$ cat src/rtl/dly_line_pkg.sv
// Shared definitions for the programmable-delay line: sizes, the delay
// selector type, the controller state encoding and the drain-empty test.
package dly_line_pkg;

    localparam int DLY_WIDTH = 8;
    localparam int DLY_DEPTH = 3;

    typedef logic [1:0] dly_sel_t;

    typedef enum logic [1:0] {
        RUN    = 2'd0,
        DRAIN  = 2'd1,
        SWITCH = 2'd2
    } dly_state_e;

    // True when no stage at or before the selected tap will hold a valid
    // word after this cycle's shift. v_next[k] is the post-update valid bit
    // of stage k+1. A tap of 0 has no stages in front of it, so it is
    // always empty.
    function automatic logic drain_empty(input dly_sel_t sel,
                                         input logic [DLY_DEPTH-1:0] v_next);
        logic empty;
        empty = 1'b1;
        for (int k = 0; k < DLY_DEPTH; k++) begin
            if ((int'(sel) > k) && v_next[k]) begin
                empty = 1'b0;
            end else begin
                empty = empty;
            end
        end
        return empty;
    endfunction

endpackage

$ cat src/rtl/dly_stage.sv
// One register stage of the delay chain: a data word plus its valid bit.
// The data is always loaded; only the valid bit honours the clear.
module dly_stage #(
    parameter int WIDTH = 8
) (
    input  logic             clk,
    input  logic             reset,
    input  logic             i_clr,
    input  logic [WIDTH-1:0] i_data,
    input  logic             i_valid,
    output logic [WIDTH-1:0] o_data,
    output logic             o_valid
);

    logic [WIDTH-1:0] r_data;
    logic             r_valid;

    // Shift the word in every cycle; clear drops the valid bit only.
    always_ff @(posedge clk) begin
        if (reset) begin
            r_data  <= '0;
            r_valid <= 1'b0;
        end else begin
            r_data <= i_data;
            if (i_clr) begin
                r_valid <= 1'b0;
            end else begin
                r_valid <= i_valid;
            end
        end
    end

    assign o_data  = r_data;
    assign o_valid = r_valid;

endmodule

$ cat src/rtl/dly_line_ctrl.sv
// Programmable-delay line controller. Words enter through a valid/ready
// handshake and leave 0..DEPTH cycles later through a tap on a register
// chain. A delay change stalls the input, lets words in front of the old
// tap drain out, then clears the chain and switches the tap in one cycle.
module dly_line_ctrl
    import dly_line_pkg::*;
#(
    parameter int WIDTH = DLY_WIDTH,
    parameter int DEPTH = DLY_DEPTH
) (
    input  logic             clk,
    input  logic             reset,
    input  logic             in_valid,
    input  logic [WIDTH-1:0] in_data,
    output logic             in_ready,
    output logic             out_valid,
    output logic [WIDTH-1:0] out_data,
    input  logic             cfg_valid,
    input  logic [1:0]       cfg_delay,
    output logic             cfg_ready,
    output logic [1:0]       cur_delay,
    output logic             busy
);

    dly_state_e r_state;
    dly_state_e w_state_nxt;
    dly_sel_t   r_cur;
    dly_sel_t   r_pend;
    logic       r_busy;

    logic       w_accept;
    logic       w_cfg_accept;
    logic       w_clr;
    logic       w_drained;

    // Index 0 is the live input (tap for delay 0); index k is stage k.
    logic [WIDTH-1:0] w_sd [DEPTH+1];
    logic [DEPTH:0]   w_sv;

    // Handshakes depend only on state and reset, never on the requests.
    assign in_ready     = (r_state == RUN) && !reset;
    assign cfg_ready    = (r_state == RUN) && !reset;
    assign w_accept     = in_valid && in_ready;
    assign w_cfg_accept = cfg_valid && cfg_ready;
    assign w_clr        = (r_state == SWITCH);

    assign w_sd[0] = in_data;
    assign w_sv[0] = w_accept;

    genvar g;
    generate
        for (g = 0; g < DEPTH; g++) begin : g_stage
            dly_stage #(.WIDTH(WIDTH)) u_stage (
                .clk     (clk),
                .reset   (reset),
                .i_clr   (w_clr),
                .i_data  (w_sd[g]),
                .i_valid (w_sv[g]),
                .o_data  (w_sd[g+1]),
                .o_valid (w_sv[g+1])
            );
        end
    endgenerate

    // The post-update valid of stage k+1 is the current valid of stage k,
    // so the drain test looks one stage upstream of each tap position.
    assign w_drained = drain_empty(r_cur, w_sv[DEPTH-1:0]);

    // Output tap: pick the chain position matching the active delay.
    always_comb begin
        out_valid = 1'b0;
        out_data  = '0;
        for (int k = 0; k <= DEPTH; k++) begin
            if (int'(r_cur) == k) begin
                out_valid = w_sv[k];
                out_data  = w_sd[k];
            end else begin
                out_valid = out_valid;
                out_data  = out_data;
            end
        end
    end

    // Next-state decode for the RUN / DRAIN / SWITCH controller.
    always_comb begin
        w_state_nxt = r_state;
        case (r_state)
            RUN: begin
                if (cfg_valid && (cfg_delay != r_cur)) begin
                    w_state_nxt = DRAIN;
                end else begin
                    w_state_nxt = RUN;
                end
            end
            DRAIN: begin
                if (w_drained) begin
                    w_state_nxt = SWITCH;
                end else begin
                    w_state_nxt = DRAIN;
                end
            end
            SWITCH: begin
                w_state_nxt = RUN;
            end
            default: begin
                w_state_nxt = RUN;
            end
        endcase
    end

    // Controller registers: state, busy flag, pending and active delay.
    always_ff @(posedge clk) begin
        if (reset) begin
            r_state <= RUN;
            r_busy  <= 1'b0;
            r_cur   <= 2'd0;
            r_pend  <= 2'd0;
        end else begin
            r_state <= w_state_nxt;
            r_busy  <= (w_state_nxt != RUN);
            if (w_cfg_accept) begin
                r_pend <= cfg_delay;
            end else begin
                r_pend <= r_pend;
            end
            if (r_state == SWITCH) begin
                r_cur <= r_pend;
            end else begin
                r_cur <= r_cur;
            end
        end
    end

    assign cur_delay = r_cur;
    assign busy      = r_busy;

endmodule
$ cat config.mk
export PLATFORM = ihp-sg13g2
export DESIGN_NAME = dly_line_ctrl
export DESIGN_NICKNAME = d
export VERILOG_FILES = /design/src/rtl/dly_line_pkg.sv /design/src/rtl/dly_stage.sv /design/src/rtl/dly_line_ctrl.sv
export SDC_FILE = /design/constraint.sdc
export NUM_CORES = 1
export LEC_CHECK = 0
export BUFFER_PORTS_ARGS = -buffer_cell sg13g2_buf_4
export CORE_MARGIN = 20
export CORE_UTILIZATION = 40
export CTS_CLUSTER_SIZE = 5
export DETAILED_ROUTE_END_ITERATION = 6
export GPL_TIMING_DRIVEN = 0
export PLACE_DENSITY = 0.61
export SLEW_MARGIN = 10
export SYNTH_ARGS = -nofsm -noshare
export SYNTH_HDL_FRONTEND = slang
export SYNTH_SLANG_ARGS = --single-unit
$ cat constraint.sdc
create_clock -name clk -period 0.8 [get_ports clk]
set_input_delay 0.08 -clock clk [delete_from_list [all_inputs] [get_ports clk]]
set_output_delay 0.08 -clock clk [all_outputs]
set_load 0.01 [all_outputs]
==> run_results.csv, run 1 <==
group,metric,value,unit
floorplanning,die_h,121,um
floorplanning,die_x,121,um
pwr,intPower,2.99,mW
worst_setup_path,worstSetupStartpointType,"flop",
pwr,p_comb_share,8.1,%
job,maxCapViolations,0,
timing,fin_crit,987,ps
synth,ys_warn_count,1,
run_status,violations,"negative setup slack",
cts,cts_made_buffers,9,
timing,slew-limit-headroom,92.6,%
global_route,grt_max_degree,9,
finish,layout-drive-gt1-share,28.1,%
timing,fin_skew,3.05,ps
floorplanning,die-area,14600,um^2
synth,yosysTopAreaCell,"dfrbpq_1",
finish,nFillCells,300,
worst_setup_path,setup.worst_path.end_class,"output pin",
timing,rsz0062_at_grt,"yes",
synth,yosys-top-cells-area,"dfrbpq_1, mux4_1, nor2b_1, buf_16, nand2_1",
floorplanning,fp-row-count,20,
finish,nets,213,
timing,fmax,1.01,GHz
worst_setup_path,crit_type,"flop to output pin",
finish,syn_to_final_growth,45.6,%
global_route,antenna_found_initial,0,
cts,clock_latency,220,ps
timing,finalCritPeriodShare,123,%
finish,utilization,62.6,%
pwr,switchingPower,537,uW
finish,regArea,1670,um^2
worst_setup_path,crit_path_max_fanout,8,
synth,syn_inst,104,
timing,timing.final.ws_setup,-187,ps
timing,tns,-1590,ps
global_route,grt_pass1_wl,6.88,mm
worst_setup_path,required,720,ps
floorplanning,nWellTaps,0,
pwr,ir_worst_vdd,7990,uV
synth,synth_seq_cells,34,
floorplanning,start_util,43.0,%
drt,drt-pass1-iter-count,2,
cts,clock_sinks,34,
synth,yosysSeqAreaShare,63.6,%
finish,diodes,0,
drt,drtIter0Drc,9,
synth,syn_avg_cell_area,25.2,um^2
pwr,total_leakage_power,173,nW
drt,drc,0,
pwr,p_sw_share,15.3,%
cts,ctsHtreeMaxLevel,3,
run_status,status,"complete, but fails checks",
floorplanning,ioPinCount,28,
global_route,grt_use_total,4.67,%
pwr,p_clk_share,24.0,%
worst_setup_path,worstPathArrival,910,ps
cts,path_clk_slew,40,ps
timing,final_hold_viol_count,0,
hold_path,hp-class,"input pin to flop",
drt,antenna_left,0,
place,place.gp.congestion,0.484,
pwr,seq_power_share,67.9,%
timing,worstMarginPinSlew,186,ps
synth,synth_top_area_share,63.6,%
cts,tritoncts,"built",
synth,synth_area,2620,um^2
global_route,grt_overflow_total,0,
finish,multiInputGateArea,871,um^2
pwr,power.total,3.52,mW
timing,drv_slew,0,
drt,totalWireLength,4.67,mm
place,numPortBuffers,27,
drt,wl_per_cell,23.0,um
synth,synth_cell_type_count,21,
timing,finalSetupViolCount,10,
global_route,grt_pass1_vias,1059,
floorplanning,design.core.area,6100,um^2
drt,via_per_inst,4.87,
cts,clock_path_buffers,2,
pwr,cellPowerDensity,923,nW/um^2
place,hpwl,3.15,mm
cts,cts_root_buf,"buf_4",
timing,drv_fanout,0,
drt,via_count,988,
==> critical path: stages (launching register included) <==
cell,delay [ps]
dfrbpq_2,210
buf_16,80
buf_16,80
mux4_1,230
buf_4,90
==> registers in the layout, indices dropped and copies added (netlist names) <==
name,count
g_stage.u_stage.o_data,24
g_stage.u_stage.o_valid,3
cur_delay,2
r_pend,2
r_state,2
busy,1
==> metrics by stage <==
step,setup WS [ps],hold slack (ps),area (um^2),std cells
6_report,-187,38.5,3820,203
5_1_grt,-260,20.3,3820,203
4_1_cts,-219,1.22,3650,194
3_5_place_dp,-443,240,3290,169
3_3_place_gp,-98.4,238,3250,164
2_1_floorplan,49.8,170,2860,137
==> cell type report <==
| cell class | count | share of cell area [%] |
|---|---|---|
| clock buffer | 9 | 3.42 |
| buffer | 6 | 2.66 |
| clock inverter | 6 | 0.856 |
| multi-input combinational | 63 | 22.8 |
| timing repair buffer | 51 | 19.9 |
| sequential | 34 | 43.8 |
| tie | 34 | 6.47 |
==> routing by layer <==
layer / vias to the layer above / wire length [um] / part of all wire (%) / track usage (%)
Metal1: 551 / - / - / -
Metal5: - / 0 / 0 / 0
Metal3: 10 / 2050 / 44 / 7.76
Metal2: 427 / 2580 / 55 / 11.3
Metal4: 0 / 39 / 0.84 / 0
==> final timing paths <==
| path | start | endpoint | slack, ps | cells after the start |
|---|---|---|---|---|
| worst max register to register | r_state[1] | r_state[0] | 0 | 5 |
| worst max-delay path | cur_delay[1] | out_data[2] | -190 | 4 |
| worst min register to register | g_stage[1].u_stage.o_data[5] | g_stage[2].u_stage.o_data[5] | 270 | 1 |
| worst min-delay path | cfg_delay[0] | r_pend[0] | 40 | 3 |
==> cells by family after synthesis <==
family	share of synthesized area [%]
AND/OR/NAND/NOR	15.4
other	0.277
multiplexers	14.5
flip-flops	63.6
AO/OA/AOI/OAI	1.94
buffers and inverters	3.25
XOR/XNOR	1.11
==> power by group through the flow <==
stage                     clock (mW)  combinational, mW  sequential (mW)
after global routing           0.950              0.309             2.39
after detailed placement           0              0.231             2.42
after floorplan                    0              0.119             2.41
after CTS                      0.875              0.248             2.39
after global placement             0              0.224             2.41
final                          0.844              0.285             2.39
==> cell usage in the layout (no fill, tap or decap), types with 2 or more instances in the layout <==
master         count
dfrbpq_2           4
inv_1              6
mux4_1             9
nor2_1             2
nand3_1            3
tiehi             34
buf_8              4
buf_1              9
buf_2              8
mux2_1             2
nor2b_1           27
a21oi_1            2
buf_4             34
and2_1             2
buf_16             3
nand2_1            6
xnor2_1            2
dlygate4sd3_1      8
dfrbpq_1          30
==> synth_stat cells <==
library cell	instances
a21o_1	1
tiehi	1
nand2_1	6
buf_16	1
dfrbpq_1	34
and2_2	1
xnor2_1	2
mux2_1	2
nand3_1	3
buf_2	2
nor2b_1	28
a21oi_1	2
buf_1	3
or2_1	1
mux4_1	9
nor2_1	2
nor3_2	1
nand2b_1	1
o21ai_1	1
a22oi_1	1
and2_1	2
==> repair_timing <==
action,4_1_cts,5_1_grt
endpoints found under the hold margin,1,7
hold buffers,1,7
gates resized for setup,16,10
setup buffers,10,3
endpoints found under the setup margin,13,24
pin swaps,2,2
No activity file was read; power rests on OpenSTA's default activity.
==> run 2, diff against run 1 <==
Clock period 0.8 ns to 1.2 ns, I/O delays scaled along.
==> run 2 against run 1 <==
  * The flow now finishes without violations
  * Setup slack gained 280 ps
  * Non-clock buffer count shrank 19
  * Flip-flop and latch count is the same
  * Total power shrank 34%
  * Critical path depth is the same
  * Routed wire length shrank 10%
  * Utilization shrank 5.3 points
  * Cell area shrank 8.5%
  * Sequential share of layout area grew 4.0 points
  * Critical path type unchanged
  * Critical endpoint is now out_valid
  * Largest power group unchanged
==> run_results.csv, run 2 (synthesized netlist as in run 1, its figures left out) <==
group,metric,value,unit
worst_setup_path,required,1080,ps
drt,drtIter0Drc,26,
worst_setup_path,slowest_stage,"dfrbpq_1",
timing,finalSetupViolCount,0,
timing,final_hold_viol_count,0,
worst_setup_path,crit_path_max_fanout,4,
worst_setup_path,slowest_delay,210,ps
worst_setup_path,path_cells,"nor3_2 > and2_2 > mux4_1 > buf_4",
drt,wl_per_cell,22.8,um
pwr,power.total,2.31,mW
pwr,cellPowerDensity,662,nW/um^2
drt,drt-pass1-iter-count,4,
timing,drv_fanout,0,
finish,syn_to_final_growth,33.3,%
floorplanning,die-area,14600,um^2
job,maxCapViolations,0,
finish,nets,194,
timing,worstMarginPinSlew,213,ps
timing,fin_skew,3.70,ps
place,place.gp.congestion,0.484,
worst_setup_path,crit_family,"simple AND/OR/NAND/NOR gates",
cts,cts_root_buf,"buf_4",
timing,holdWs,46.0,ps
cts,clock_path_buffers,2,
floorplanning,die_h,121,um
cts,clock_latency,220,ps
worst_setup_path,setup.worst_path.end_class,"output pin",
cts,clock_sinks,34,
global_route,grt_overflow_total,0,
drt,totalWireLength,4.19,mm
floorplanning,design.core.area,6100,um^2
timing,tns,0,ps
floorplanning,start_util,43.0,%
cts,cts_hold_buffers,0,
global_route,grt_use_total,4.52,%
timing,fmax,0.901,GHz
global_route,antenna_found_initial,0,
pwr,ir_worst_vdd,4480,uV
global_route,grt_max_degree,9,
drt,antenna_left,0,
floorplanning,fp-row-count,20,
worst_setup_path,worstPathArrival,990,ps
timing,fin_crit,1110,ps
timing,drv_slew,0,
drt,via_per_inst,4.91,
worst_setup_path,worstSetupStartpointType,"flop",
cts,ctsHtreeMaxLevel,3,
pwr,total_leakage_power,185,nW
place,numPortBuffers,27,
finish,layout-drive-gt1-share,24.5,%
hold_path,hp-class,"input pin to flop",
run_status,status,"completed",
timing,slew-limit-headroom,91.5,%
floorplanning,ioPinCount,28,
global_route,grt_pass1_vias,1044,
floorplanning,die_x,121,um
drt,drc,0,
finish,final_cell_mix,"buf_4, tiehi, dfrbpq_1",
timing,finalCritPeriodShare,92.5,%
worst_setup_path,crit_type,"flop to output pin",
worst_setup_path,crit_buf_inv,1,
timing,rsz0062_at_grt,"no",
cts,tritoncts,"built",
finish,diodes,0,
global_route,grt_pass1_wl,6.63,mm
finish,layout_commonest_cell,"buf_4",
cts,cts_made_buffers,9,
finish,largest_reg_flops,24,
floorplanning,nWellTaps,0,
cts,path_clk_slew,40,ps
drt,via_count,904,
place,hpwl,3.15,mm
finish,nFillCells,323,
run 2: path summary, 6_finish.rpt:
path                                                    from                      endpoint  slack, ps  cells past startpoint
worst max register to register                    r_state[0]                    r_state[0]        400                      4
worst max-delay path                              r_state[0]                     out_valid         90                      4
worst min-delay path                              in_data[0]  g_stage[0].u_stage.o_data[0]         50                      2
worst min register to register  g_stage[1].u_stage.o_data[5]  g_stage[2].u_stage.o_data[5]        270                      1
run 2: cell type report:
type / instances / area (um^2) / area share, %
Buffer: 6 / 90.7 / 2.60
Clock buffer: 9 / 131 / 3.74
Clock inverter: 6 / 32.7 / 0.935
Multi-Input combinational cell: 63 / 862 / 24.7
Sequential cell: 34 / 1670 / 47.8
Tie cell: 34 / 247 / 7.06
Timing Repair Buffer: 32 / 461 / 13.2
run 2: stage by stage:
step | instances | cell area, um^2 | setup WS [ps] | utilization [%]
global route | 184 | 3490 | 2.59 | 57.3
finish | 184 | 3490 | 89.5 | 57.3
global placement | 164 | 3250 | 262 | 53.3
CTS | 184 | 3490 | 37.4 | 57.2
floorplan | 137 | 2860 | 410 | -
detailed placement | 169 | 3290 | -83.4 | 53.9
run 2: report_power, final:
part           switching [mW]  internal (mW)
logic                  0.0637         0.0910
clock network           0.275          0.289
registers              0.0138           1.58
run 2: what timing repair did:
| item | in CTS | in global routing |
|---|---|---|
| gates resized for setup | 7 | 2 |
| endpoints found under the setup margin | 8 | 1 |
| setup buffers | 0 | 0 |
run 2: per-layer routing:
metal | vias up | track usage [%] | routed length, um
Metal5 | - | 0 | 0
Metal4 | 0 | 0 | 15
Metal3 | 2 | 7.78 | 1940
Metal2 | 390 | 10.6 | 2240
Metal1 | 512 | - | -
